--- config.mk ---
export PLATFORM = ihp-sg13g2
export DESIGN_NAME = regfile_wb_arbiter
export DESIGN_NICKNAME = d
export VERILOG_FILES = /design/src/rtl/regfile_wb_arbiter_pkg.sv /design/src/rtl/regfile_wb_arbiter_rr.sv /design/src/rtl/regfile_wb_arbiter.sv
export SDC_FILE = /design/constraint.sdc
export NUM_CORES = 1
export LEC_CHECK = 0
export BUFFER_PORTS_ARGS = -buffer_cell sg13g2_buf_2
export CORE_MARGIN = 20
export CORE_UTILIZATION = 48
export DETAILED_ROUTE_END_ITERATION = 10
export PLACE_DENSITY_LB_ADDON = 0.08
export SYNTH_ARGS = -nofsm -noshare
export SYNTH_HDL_FRONTEND = slang
export SYNTH_SLANG_ARGS = --single-unit
--- constraint.sdc ---
create_clock -name clk -period 1.5 [get_ports clk]
set_clock_uncertainty 0.2 [all_clocks]
set_input_delay 0.15 -clock clk [delete_from_list [all_inputs] [get_ports clk]]
set_output_delay 0.15 -clock clk [all_outputs]
set_load 0.01 [all_outputs]
--- src/rtl/regfile_wb_arbiter_pkg.sv ---
// Shared definitions for the register-file writeback arbiter:
// index/data widths, round-robin state encoding, contention counter width.
package regfile_wb_arbiter_pkg;

  localparam int REG_IDX_W     = 5;
  localparam int DATAWIDTH_DEF = 32;
  localparam int CNT_W         = 16;

  typedef enum logic {
    PRI_ALU = 1'b0,
    PRI_LSU = 1'b1
  } rr_state_e;

  // Saturating increment: sticks at all-ones instead of wrapping.
  function automatic logic [CNT_W-1:0] sat_inc(input logic [CNT_W-1:0] v);
    return (&v) ? v : v + 1'b1;
  endfunction

endpackage

--- src/rtl/regfile_wb_arbiter_rr.sv ---
// Two-requester round-robin grant logic for writeback (ALU vs. load unit).
// Grants are combinational from the valids; only the priority state is held.
// Priority flips only when both requesters compete and one of them wins.
module wb_rr_arbiter2
  import regfile_wb_arbiter_pkg::*;
(
  input  logic i_clk,
  input  logic i_rst,
  input  logic i_hold,
  input  logic i_req_alu,
  input  logic i_req_lsu,
  output logic o_gnt_alu,
  output logic o_gnt_lsu
);

  rr_state_e r_state;
  logic      w_contended;

  assign w_contended = !i_hold && i_req_alu && i_req_lsu;

  // Grant selection: hold blocks everyone, a lone requester always wins,
  // and under contention the current priority holder wins.
  always_comb begin
    o_gnt_alu = 1'b0;
    o_gnt_lsu = 1'b0;
    if (!i_hold) begin
      if (i_req_alu && (!i_req_lsu || r_state == PRI_ALU)) begin
        o_gnt_alu = 1'b1;
      end else if (i_req_lsu) begin
        o_gnt_lsu = 1'b1;
      end
    end
  end

  // Priority FSM: after a contended grant, the loser gets priority next time.
  always_ff @(posedge i_clk or posedge i_rst) begin
    if (i_rst) begin
      r_state <= PRI_ALU;
    end else if (w_contended) begin
      r_state <= o_gnt_alu ? PRI_LSU : PRI_ALU;
    end
  end

endmodule

--- src/rtl/regfile_wb_arbiter.sv ---
// Register-file writeback arbiter: merges ALU and load-unit writebacks into
// the single register-file write port. Writes to x0 are accepted but dropped.
// Optional contention counter enabled by defining WB_ARB_CONFLICT_CNT_EN.
module regfile_wb_arbiter
  import regfile_wb_arbiter_pkg::*;
#(
  parameter int DATAWIDTH = DATAWIDTH_DEF
) (
  input  logic                 clk,
  input  logic                 rst,
  input  logic                 hold,
  input  logic                 alu_valid,
  input  logic [REG_IDX_W-1:0] alu_rd,
  input  logic [DATAWIDTH-1:0] alu_data,
  output logic                 alu_ready,
  input  logic                 lsu_valid,
  input  logic [REG_IDX_W-1:0] lsu_rd,
  input  logic [DATAWIDTH-1:0] lsu_data,
  output logic                 lsu_ready,
  output logic                 write,
  output logic [REG_IDX_W-1:0] writeReg,
  output logic [DATAWIDTH-1:0] writeData
`ifdef WB_ARB_CONFLICT_CNT_EN
  ,
  output logic [CNT_W-1:0]     conflict_cnt
`endif
);

  logic                 w_gnt_alu;
  logic                 w_gnt_lsu;
  logic                 w_xfer;
  logic [REG_IDX_W-1:0] w_rd;
  logic [DATAWIDTH-1:0] w_data;
  logic                 r_write;
  logic [REG_IDX_W-1:0] r_write_reg;
  logic [DATAWIDTH-1:0] r_write_data;

  wb_rr_arbiter2 u_rr (
    .i_clk     (clk),
    .i_rst     (rst),
    .i_hold    (hold),
    .i_req_alu (alu_valid),
    .i_req_lsu (lsu_valid),
    .o_gnt_alu (w_gnt_alu),
    .o_gnt_lsu (w_gnt_lsu)
  );

  assign alu_ready = w_gnt_alu;
  assign lsu_ready = w_gnt_lsu;
  assign w_xfer    = w_gnt_alu || w_gnt_lsu;

  // Datapath mux: forward the granted requester's index and data.
  always_comb begin
    w_rd   = lsu_rd;
    w_data = lsu_data;
    if (w_gnt_alu) begin
      w_rd   = alu_rd;
      w_data = alu_data;
    end
  end

  // Output stage: one-cycle write pulse; index/data only change on a real write.
  always_ff @(posedge clk or posedge rst) begin
    if (rst) begin
      r_write      <= 1'b0;
      r_write_reg  <= '0;
      r_write_data <= '0;
    end else begin
      r_write <= w_xfer && (w_rd != '0);
      if (w_xfer && (w_rd != '0)) begin
        r_write_reg  <= w_rd;
        r_write_data <= w_data;
      end
    end
  end

  assign write     = r_write;
  assign writeReg  = r_write_reg;
  assign writeData = r_write_data;

`ifdef WB_ARB_CONFLICT_CNT_EN
  logic [CNT_W-1:0] r_conflict_cnt;

  // Contention counter: counts unheld cycles where both requesters compete.
  always_ff @(posedge clk or posedge rst) begin
    if (rst) begin
      r_conflict_cnt <= '0;
    end else if (!hold && alu_valid && lsu_valid) begin
      r_conflict_cnt <= sat_inc(r_conflict_cnt);
    end
  end

  assign conflict_cnt = r_conflict_cnt;
`endif

endmodule

* Word level (Yosys, flattened, before mapping)
Cells that the tools add are included.
** Operators by class
- Multiplexer cells :: 8
- Bitwise gates (word level) :: 1
- Reduce and logical (&&, ||, !) cells :: 9
** Operators with widths (number)
- two-way mux 32 bit :: 1
- two-way mux 1 bit :: 6
- two-way mux 5 bit :: 1
- nonzero test 5 bit :: 1
- logical AND 1 bit :: 4
- logical NOT 1 bit :: 2
- logical OR 1 bit :: 2
- inverter 1 bit :: 1
** Storage, ports and cells
- Register bits :: 39
- Output and inout bits :: 40
- Logic and storage cells :: 22

* Logic depth before layout (Yosys ltp)
Gate-level depths: netlist (run 1).
- Depth in word-level cells :: 8
- Depth in mapped cells :: 7
- Mapped depth without buffers :: 6

* Hierarchy
A second synthesis (run 1) with hierarchy kept.
** Second synthesis, totals
- Cell total of the unflattened synthesis :: 267
- Area, all modules :: 4381.8 sq um
** By module, submodules not included
- regfile_wb_arbiter :: instances 1, cells each 258, area each 4258.4 sq um, seq. area each 1861.6 sq um
- wb_rr_arbiter2 :: instances 1, cells each 9, area each 123.4 sq um, seq. area each 49.0 sq um

* Least setup slack after synthesis (run 1)
No wires, ideal clock.
- Path type :: register -> register
- Start point :: register u_rr.r_state
- End point :: register r_write_data[10], in the netlist writeData[10]
- Setup time :: 123 ps
- Data arrival time :: 911 ps
- Required time :: 1177 ps
- Setup slack :: 266 ps
- Stages on the path, launching flop included :: 8
- Path buffers :: 2
- Period minus slack after synthesis :: 1234 ps
- Cells stage by stage :: dfrbpq_1 -> nand2_1 -> nand2_2 -> nand3_1 -> o21ai_1 -> buf_8 -> buf_16 -> mux2_2
** On the way
- Word-level cells in the longest chain between the ends :: 8
- Elaborated cells on any way between the ends :: 12
** RTL lines
- from (decl) :: line regfile_wb_arbiter_rr.sv:16 : rr_state_e r_state;
- from (signal assigned) :: line regfile_wb_arbiter_rr.sv:40 : r_state <= o_gnt_alu ? PRI_LSU : PRI_ALU;
- inverter 1 bit * :: line regfile_wb_arbiter_rr.sv:27 : if (i_req_alu && (!i_req_lsu || r_state == PRI_ALU)) begin
- logical OR 1 bit * :: line regfile_wb_arbiter_rr.sv:27
- logical AND 1 bit * :: line regfile_wb_arbiter_rr.sv:27
- two-way mux 1 bit :: line regfile_wb_arbiter_rr.sv:27
- two-way mux 1 bit :: line regfile_wb_arbiter_rr.sv:26 : if (!i_hold) begin
- two-way mux 5 bit :: line regfile_wb_arbiter.sv:56 : if (w_gnt_alu) begin
- nonzero test 5 bit :: line regfile_wb_arbiter.sv:70 : if (w_xfer && (w_rd != '0)) begin
- logical AND 1 bit :: line regfile_wb_arbiter.sv:70
- to (signal assigned) :: line regfile_wb_arbiter.sv:72 : r_write_data <= w_data;
- to (decl) :: line regfile_wb_arbiter.sv:36 : logic [DATAWIDTH-1:0] r_write_data;
Every way passes the cells marked *; elsewhere a longest branch is shown, timed or not.
A chain may end at the register's enable or synchronous reset.

* Worst setup path after layout (run 1)
- Start point :: input hold
- End point :: register r_write_data[13], in the netlist writeData[13]
** On the way
- Word-level cells in the longest chain between the ends :: 4
- Elaborated cells on any way between the ends :: 7
** RTL lines
- from (decl) :: line regfile_wb_arbiter.sv:11 : input logic hold,
- two-way mux 1 bit :: line regfile_wb_arbiter_rr.sv:26
- two-way mux 5 bit :: line regfile_wb_arbiter.sv:56
- nonzero test 5 bit :: line regfile_wb_arbiter.sv:70
- logical AND 1 bit :: line regfile_wb_arbiter.sv:70
Parallel ways exist; a longest one is shown, timed or not.

==> flow_metrics.env, run 1 <==
export IMPL_grt_pass1_wl_um=13300
export IMPL_slowest_stage="sg13g2_dlygate4sd3_1"
export IMPL_dpl_worst_slack_ps=35.1
export IMPL_floorplan_initialDensity=0.499
export IMPL_min_delay_path_class="in2reg"
export IMPL_core_um2=7760
export IMPL_most_common_library_cell_in_the_layout_ignoring_fill_and_taps="sg13g2_buf_2"
export IMPL_totalWireLength_um=8770
export IMPL_vias=1727
export IMPL_antenna_cells=0
export IMPL_cts_buffers=9
export IMPL_clock_sinks=39
export IMPL_cts_buffer_depth=2
export IMPL_layout_drive_gt1_share=0.524
export IMPL_numPortBuffers=118
export IMPL_fin_crit_ps=1420
export IMPL_drtAntennaViolNets=0
export IMPL_timing_setup_tns_ps=0
export IMPL_power_density_nw_per_um2=586
export IMPL_hold_viol=0
export IMPL_top_cell_by_count_worst_path="sg13g2_buf_4"
export IMPL_top_level_ports=119
export IMPL_cap_violations=0
export IMPL_final_cell_mix="sg13g2_buf_2, sg13g2_mux2_1, sg13g2_dfrbpq_1, sg13g2_mux2_2"
export IMPL_first_global_vias=1928
export IMPL_cts_tree="done"
export IMPL_routed_via_density=5.45
export IMPL_synth_cell_area_um2=3870
export IMPL_worstMarginPinSlew_ps=227
export IMPL_finalNonFillerCells=317
export IMPL_arrival_ps=1320
export IMPL_dp_final_hpwl_um=7240
export IMPL_drtIter0Drc=51
export IMPL_startpoint_type="input pin"
export IMPL_flow_area_growth_from_synthesis_pct=35.7
export IMPL_dp_cells=294
export IMPL_synth_warning_count=1
export IMPL_postCtsSetupRepairBufs=0
export IMPL_crit_path_max_incr_delay_ps=380
export IMPL_yosys_cell_types_count=25
export IMPL_post_synth_cell_area_avg_um2=23.9
export IMPL_grt_util_all_layers=0.0726
export IMPL_postSynthCellCount=162
export IMPL_metal2_length_um=4820
export IMPL_synth_ff_latch_count=39
export IMPL_maximum_number_of_pins_on_one_net_before_global_route_repair=9
export IMPL_status="finished, final reports clean"
export IMPL_metal4WireLength_um=142
export IMPL_route_metal3_wl_um=3810
export IMPL_drv_fanout=0
export IMPL_vdd_drop_max_mv=3.09
export IMPL_clk_transition_reported_paths_ps=40
export IMPL_endpoint_kind="flip-flop"
export IMPL_routed_wire_length_per_instance_um=27.7
export IMPL_post_route_period_util=0.944
export IMPL_crit_required_ps=1410
export IMPL_timing_critical_path_cells="buf_2, dlygate4sd3_1, nor2_1, nand3_1, o21ai_1, buf_4, buf_4, mux2_2"
export IMPL_drt_first_pass_iters=4
export IMPL_die_width_um=130
export IMPL_detail_route_drc_violations=0
export IMPL_slew_headroom=0.909
export IMPL_fp_dieArea_um2=16900
export IMPL_setup_viol=0
export IMPL_die_height_um=130
export IMPL_crit_path_max_fanout=8
export IMPL_ctsHtreeMaxLevel=3
export IMPL_static_leakage_power_uw=0.204
export IMPL_postSynthNetCount=241
export IMPL_finalMaxSlewViolations=0
export IMPL_fraction_of_the_yosys_area_taken_by_sequential_cells=0.493
export IMPL_placement_rows=23
export IMPL_worst_skew_pair_late_latency_ps=220
export IMPL_max_freq_mhz=706
export IMPL_overflow=0
export IMPL_post_layout_nets=397
export IMPL_grt_setup_unrepaired="no"
export IMPL_critPathKind="in2reg"
export IMPL_antenna_violations_before_repair=0
export IMPL_setup_slack_ps=83.3
export IMPL_globalplace_congestion=0.582
export IMPL_synth_top_flop_cell="sg13g2_dfrbpq_1"
export IMPL_cts_root_buf="sg13g2_buf_4"
export IMPL_nWellTaps=0
synth_stat cells, types with 2 or more instances:
cell / n / area [µm²]
sg13g2_and2_1: 2 / 18.1
sg13g2_buf_8: 5 / 118
sg13g2_nand3_1: 2 / 18.1
sg13g2_mux2_1: 42 / 762
sg13g2_a221oi_1: 2 / 29.0
sg13g2_inv_1: 4 / 21.8
sg13g2_o21ai_1: 10 / 90.7
sg13g2_buf_16: 3 / 136
sg13g2_mux2_2: 25 / 499
sg13g2_nor4_1: 5 / 54.4
sg13g2_nand2_1: 3 / 21.8
sg13g2_dfrbpq_1: 39 / 1910
sg13g2_nor2_1: 3 / 21.8
sg13g2_a21oi_1: 6 / 54.4
state kept, by name (all words and copies together) (netlist names):
name,cells
writeData,32
writeReg,5
write,1
u_rr.r_state,1
logic make-up (layout without fill, tap and decap cells):
logic type,Yosys count,in the layout,share of synthesized area
AOI/OAI and AO/OA,19,19,0.0483
xor gates and xnor gates,1,1,0.00375
buffers and inverters,14,169,0.0750
DFF,39,39,0.493
muxes,67,67,0.326
and+or+nand+nor,22,22,0.0539
path summary, 6_finish.rpt:
| path | from | end | slack, ps | cells after the start |
|---|---|---|---|---|
| max in group asynchronous | rst | writeData[25]$_DFFE_PP0P_ | 670 | 4 |
| worst min-delay path | alu_data[7] | writeData[7]$_DFFE_PP0P_ | 7 | 3 |
| worst max register to register | u_rr.r_state$_DFFE_PP0P_ | writeData[13]$_DFFE_PP0P_ | 150 | 6 |
| worst max-delay path | hold | writeData[13]$_DFFE_PP0P_ | 80 | 8 |
| min in group asynchronous | rst | writeData[6]$_DFFE_PP0P_ | 60 | 2 |
| worst min register to register | u_rr.r_state$_DFFE_PP0P_ | u_rr.r_state$_DFFE_PP0P_ | 80 | 1 |
power by group:
group | internal [µW] | switching [µW]
sequential | 1740 | 83.9
combinational | 500 | 313
clock | 221 | 217
total | 2470 | 614
metrics by stage:
stage | instance area (µm²) | total power [µW] | utilization | hold slack, ps
after floorplan | 3870 | 2340 | - | 60.1
after global placement | 4870 | 2630 | 0.627 | 79.0
after detailed placement | 4870 | 2640 | 0.627 | 82.1
after CTS | 5170 | 3090 | 0.666 | 2.26
after global routing | 5250 | 3220 | 0.677 | 0.163
final | 5250 | 3080 | 0.677 | 6.96
repair_timing:
action                                  4_1_cts  5_1_grt
endpoints found under the hold margin         8        2
endpoints found under the setup margin        0       32
hold buffers                                 10        3
gates resized for setup                       0        7
critical path: cells and delay by family:
| family | cells | cell delay [ps] |
|---|---|---|
| buffers and inverters | 4 | 730 |
| AND/OR/NAND/NOR | 2 | 190 |
| AO/OA/AOI/OAI | 1 | 60 |
| multiplexers | 1 | 190 |
final cells by class:
| class | count | area [µm²] |
|---|---|---|
| clock buffers | 9 | 131 |
| clock inverters | 1 | 5.44 |
| fillers | 351 | 2510 |
| inverters | 5 | 32.7 |
| multi-input cells | 109 | 1680 |
| flip-flops and latches | 39 | 1910 |
| repair buffers | 154 | 1490 |
routing by layer:
layer   vias up  share of wire  global-route usage
Metal3       30           0.43               0.108
Metal4        0          0.016                   0
Metal2      768           0.55               0.194
Metal5        -              0                   0
Metal1      929              -                   -
Note: power is estimated with default switching activity, not from simulation.
==> inputs of run 2 (changes only) <==
Settings changed: BUFFER_PORTS_ARGS -buffer_cell sg13g2_buf_2 to -buffer_cell sg13g2_buf_4.
==> flow_metrics.env, run 2 (synthesis results as in run 1) <==
export IMPL_fin_crit_ps=1480
export IMPL_power_density_nw_per_um2=551
export IMPL_r2r_worst_path_cells=7
export IMPL_antenna_cells=0
export IMPL_static_leakage_power_uw=0.176
export IMPL_max_freq_mhz=674
export IMPL_dp_cells=292
export IMPL_hold_path_end="writeData[5]$_DFFE_PP0P_"
export IMPL_core_um2=7760
export IMPL_overflow=0
export IMPL_setup_slack_ps=17.1
export IMPL_min_delay_path_class="in2reg"
export IMPL_placement_rows=23
export IMPL_flow_area_growth_from_synthesis_pct=53.1
export IMPL_die_height_um=130
export IMPL_drtIter0Drc=109
export IMPL_clk_transition_reported_paths_ps=40
export IMPL_route_metal3_wl_um=3820
export IMPL_endpoint_kind="flip-flop"
export IMPL_hold_viol=0
export IMPL_worstMarginPinSlew_ps=163
export IMPL_regToRegSetupSlack_ps=140
export IMPL_most_common_library_cell_in_the_layout_ignoring_fill_and_taps="sg13g2_buf_4"
export IMPL_globalplace_congestion=0.583
export IMPL_totalWireLength_um=9130
export IMPL_vdd_drop_max_mv=5.78
export IMPL_crit_required_ps=1400
export IMPL_placedInstanceArea_um2=5560
export IMPL_crit_path_max_fanout=8
export IMPL_cap_violations=0
export IMPL_metal2_length_um=5250
export IMPL_final_fill_count=323
export IMPL_maximum_number_of_pins_on_one_net_before_global_route_repair=9
export IMPL_r2r_start="u_rr.r_state$_DFFE_PP0P_"
export IMPL_first_global_vias=1861
export IMPL_status="finished, final reports clean"
export IMPL_vias=1679
export IMPL_detail_route_drc_violations=0
export IMPL_post_route_period_util=0.989
export IMPL_final_cell_mix="sg13g2_buf_4, sg13g2_mux2_1, sg13g2_dfrbpq_1, sg13g2_mux2_2, sg13g2_buf_1"
export IMPL_routed_wire_length_per_instance_um=28.8
export IMPL_layout_drive_gt1_share=0.539
export IMPL_dpl_worst_slack_ps=87.1
export IMPL_largest_register_ffs=32
export IMPL_ctsHtreeMaxLevel=3
export IMPL_critical_hold_path_startpoint="alu_data[5]"
export IMPL_critical_path_startpoint="hold"
export IMPL_antenna_violations_before_repair=0
export IMPL_clock_sinks=39
export IMPL_top_level_ports=119
export IMPL_nWellTaps=0
export IMPL_cts_buffer_depth=2
export IMPL_fp_dieArea_um2=16900
export IMPL_cts_tree="done"
export IMPL_finalMaxSlewViolations=0
export IMPL_drtAntennaViolNets=0
export IMPL_setup_viol=0
export IMPL_floorplan_initialDensity=0.499
export IMPL_finalNonFillerCells=317
export IMPL_startpoint_type="input pin"
export IMPL_numPortBuffers=118
export IMPL_drv_fanout=0
export IMPL_slew_headroom=0.935
export IMPL_dp_final_hpwl_um=7510
export IMPL_die_width_um=130
export IMPL_cts_root_buf="sg13g2_buf_4"
export IMPL_worst_skew_pair_late_latency_ps=220
export IMPL_hold_path_cell_count=3
export IMPL_timing_rr_end="writeData[19]$_DFFE_PP0P_"
export IMPL_grt_util_all_layers=0.0762
export IMPL_routed_via_density=5.30
export IMPL_grt_pass1_wl_um=13900
export IMPL_arrival_ps=1390
export IMPL_layout_cell_area_non_filler_um2=5930
export IMPL_post_layout_nets=397
export IMPL_totalPowerFinal_uw=3270
export IMPL_critPathKind="in2reg"
export IMPL_cts_buffers=9
export IMPL_drt_first_pass_iters=4
export IMPL_metal4WireLength_um=65
[run 2: cell types whose count changed in the layout (fill, tap and decap cells not counted), sizes merged]
cell and delta:
buf +3, dlygate4sd3 -3
[run 2: per-layer routing]
| metal | share of wire | vias up | track usage |
|---|---|---|---|
| Metal1 | - | 928 | - |
| Metal2 | 0.57 | 734 | 0.202 |
| Metal3 | 0.42 | 17 | 0.114 |
| Metal4 | 0.0071 | 0 | 0 |
| Metal5 | 0 | - | 0 |
[run 2: repair_timing]
item                                   CTS  global route
endpoints found under the hold margin    6             0
setup buffers                            0             5
setup endpoints to repair                0            25
hold buffers                            10             0
resized for setup                        0             3
[run 2: per-stage QoR]
stage / hold WS, ps / util / setup TNS (ps)
2_1_floorplan: 60.1 / - / 0
3_3_place_gp: 75.3 / 0.717 / 0
3_5_place_dp: 76.6 / 0.717 / 0
4_1_cts: 2.90 / 0.755 / 0
5_1_grt: 2.34 / 0.764 / -289
6_report: 19.1 / 0.764 / 0
[run 2: final cells by class]
| class | count | area, µm² | share of cell area |
|---|---|---|---|
| Clock inverter | 1 | 5.44 | 0.000918 |
| Sequential cell | 39 | 1910 | 0.322 |
| Clock buffer | 9 | 131 | 0.0220 |
| Timing Repair Buffer | 154 | 2160 | 0.364 |
| Multi-Input combinational cell | 109 | 1690 | 0.286 |
| Inverter | 5 | 29.0 | 0.00490 |
[run 2: how the worst max path moves through the flow]
| stage | depth (start not counted) | slack [ps] | endpoint |
|---|---|---|---|
| 6_report | 8 | 20 | writeData[19]$_DFFE_PP0P_ |
| 5_1_grt | 9 | -40 | writeData[23]$_DFFE_PP0P_ |
| 4_1_cts | 8 | 6 | writeData[2]$_DFFE_PP0P_ |
| 3_5_place_dp | 7 | 90 | writeData[3]$_DFFE_PP0P_ |
| 3_3_place_gp | 7 | 140 | writeData[7]$_DFFE_PP0P_ |
| 2_1_floorplan | 1 | 260 | u_rr.r_state$_DFFE_PP0P_ |
[run 2: report_power, final]
part / internal, µW / switching, µW / total [µW]
sequential: 1750 / 95.1 / 1840
clock: 221 / 216 / 437
combinational: 665 / 323 / 988
total: 2630 / 634 / 3270
[run 2: worst max-delay path, stage by stage]
cell and delay (ps):
sg13g2_buf_4 70, sg13g2_dlygate4sd3_1 400, sg13g2_nor2_1 100, sg13g2_nand3_1 110
sg13g2_o21ai_1 80, sg13g2_buf_2 180, sg13g2_buf_8 120, sg13g2_mux2_2 180
==> inputs of run 3 (changes only) <==
Settings changed: CORE_ASPECT_RATIO set to 0.7, CORE_MARGIN 20 to 25.
==> flow_metrics.env, run 3 (synthesis results as in run 1) <==
export IMPL_final_fill_count=309
export IMPL_crit_path_max_fanout=8
export IMPL_first_global_vias=1975
export IMPL_overflow=0
export IMPL_cts_buffer_depth=2
export IMPL_top_level_ports=119
export IMPL_grt_util_all_layers=0.0723
export IMPL_globalplace_congestion=0.588
export IMPL_routed_wire_length_per_instance_um=32.5
export IMPL_placement_rows=19
export IMPL_drtIter0Drc=100
export IMPL_clk_transition_reported_paths_ps=40
export IMPL_layout_drive_gt1_share=0.525
export IMPL_antenna_cells=0
export IMPL_ctsHtreeMaxLevel=3
export IMPL_numPortBuffers=118
export IMPL_most_common_library_cell_in_the_layout_ignoring_fill_and_taps="sg13g2_buf_4"
export IMPL_status="finished, final reports clean"
export IMPL_nWellTaps=0
export IMPL_flow_area_growth_from_synthesis_pct=51.8
export IMPL_drt_first_pass_iters=4
export IMPL_arrival_ps=1390
export IMPL_fp_dieArea_um2=19700
export IMPL_cap_violations=0
export IMPL_power_density_nw_per_um2=557
export IMPL_endpoint_kind="flip-flop"
export IMPL_timing_setup_tns_ps=0
export IMPL_slew_headroom=0.911
export IMPL_tightest_hold_margin_ps=13.4
export IMPL_grt_setup_unrepaired="no"
export IMPL_min_delay_path_class="in2reg"
export IMPL_max_freq_mhz=673
export IMPL_cts_buffers=9
export IMPL_cts_root_buf="sg13g2_buf_4"
export IMPL_cts_tree="done"
export IMPL_hold_viol=0
export IMPL_crit_required_ps=1410
export IMPL_dpl_worst_slack_ps=72.3
export IMPL_die_height_um=125
export IMPL_post_route_period_util=0.990
export IMPL_grt_pass1_wl_um=15000
export IMPL_footprint_of_the_multi_input_gates_um2=1680
export IMPL_worst_skew_pair_late_latency_ps=230
export IMPL_static_leakage_power_uw=0.173
export IMPL_dp_final_hpwl_um=8710
export IMPL_fin_crit_ps=1490
export IMPL_die_width_um=157
export IMPL_sequential_cell_area_um2=1910
export IMPL_vias=1738
export IMPL_floorplan_initialDensity=0.506
export IMPL_routed_via_density=5.50
export IMPL_startpoint_type="input pin"
export IMPL_antenna_violations_before_repair=0
export IMPL_finalMaxSlewViolations=0
export IMPL_post_layout_nets=396
export IMPL_core_um2=7650
export IMPL_setup_viol=0
export IMPL_maximum_number_of_pins_on_one_net_before_global_route_repair=9
export IMPL_setup_slack_ps=15.0
export IMPL_largest_register_ffs=32
export IMPL_final_cell_mix="sg13g2_buf_4, sg13g2_mux2_1, sg13g2_dfrbpq_1, sg13g2_mux2_2, sg13g2_buf_1"
export IMPL_drtAntennaViolNets=0
export IMPL_totalWireLength_um=10300
export IMPL_worstMarginPinSlew_ps=224
export IMPL_clock_sinks=39
export IMPL_critPathKind="in2reg"
export IMPL_vdd_drop_max_mv=5.65
export IMPL_drv_fanout=0
export IMPL_detail_route_drc_violations=0
-- run 3: changes by cell type in the layout (fill, tap and decap cells not counted) --
cell / previous run / this run
sg13g2_buf_8: 3 / 2
sg13g2_dlygate4sd3_1: 10 / 12
sg13g2_nor4_1: 3 / 4
sg13g2_buf_1: 13 / 14
sg13g2_buf_4: 132 / 127
sg13g2_nor4_2: 2 / 1
sg13g2_buf_2: 5 / 7
-- run 3: final cells by class --
| type | count | share of cell area |
|---|---|---|
| Multi-Input combinational cell | 109 | 0.286 |
| Clock inverter | 1 | 0.000926 |
| Inverter | 5 | 0.00494 |
| Clock buffer | 9 | 0.0222 |
| Sequential cell | 39 | 0.325 |
| Timing Repair Buffer | 153 | 0.361 |
-- run 3: repair_timing --
action | CTS | global route
hold buffers | 10 | 2
setup buffers | 0 | 0
resized for setup | 0 | 3
setup endpoints to repair | 0 | 25
endpoints found under the hold margin | 6 | 1
-- run 3: worst paths after layout --
path                            depth (start not counted)                      from                        end  slack (ps)
worst max-delay path                                    8                      hold  writeData[26]$_DFFE_PP0P_          10
worst min-delay path                                    3               alu_data[4]   writeData[4]$_DFFE_PP0P_          10
worst max register to register                          7  u_rr.r_state$_DFFE_PP0P_  writeData[26]$_DFFE_PP0P_         130
worst min register to register                          1  u_rr.r_state$_DFFE_PP0P_   u_rr.r_state$_DFFE_PP0P_          90
max in group asynchronous                               4                       rst  writeData[23]$_DFFE_PP0P_         680
min in group asynchronous                               2                       rst   writeData[5]$_DFFE_PP0P_          80
-- run 3: critical path, stage by stage --
cell	delay (ps)
sg13g2_buf_4	60
sg13g2_dlygate4sd3_1	370
sg13g2_nor2_1	110
sg13g2_nand3_1	90
sg13g2_o21ai_1	80
sg13g2_buf_2	150
sg13g2_buf_2	170
sg13g2_mux2_2	210
-- run 3: stage by stage --
step | std cells | cell area [µm²] | total power [µW] | util
6_report | 316 | 5880 | 3280 | 0.768
5_1_grt | 316 | 5880 | 3420 | 0.768
4_1_cts | 314 | 5830 | 3300 | 0.762
3_5_place_dp | 294 | 5530 | 2840 | 0.723
3_3_place_gp | 294 | 5530 | 2820 | 0.723
2_1_floorplan | 162 | 3870 | 2340 | -
-- run 3: metal layers --
metal	GRT usage	share of wire	wire length (µm)	up-vias
Metal1	-	-	-	935
Metal2	0.166	0.50	5110	780
Metal3	0.125	0.49	5020	23
Metal4	0.00184	0.013	135	0
Metal5	0	0	0	-
-- run 3: power by group --
part           switching (µW)  internal (µW)  total (µW)
registers                96.9           1740        1840
clock network             224            221         446
logic                     337            652         989
total                     658           2620        3280
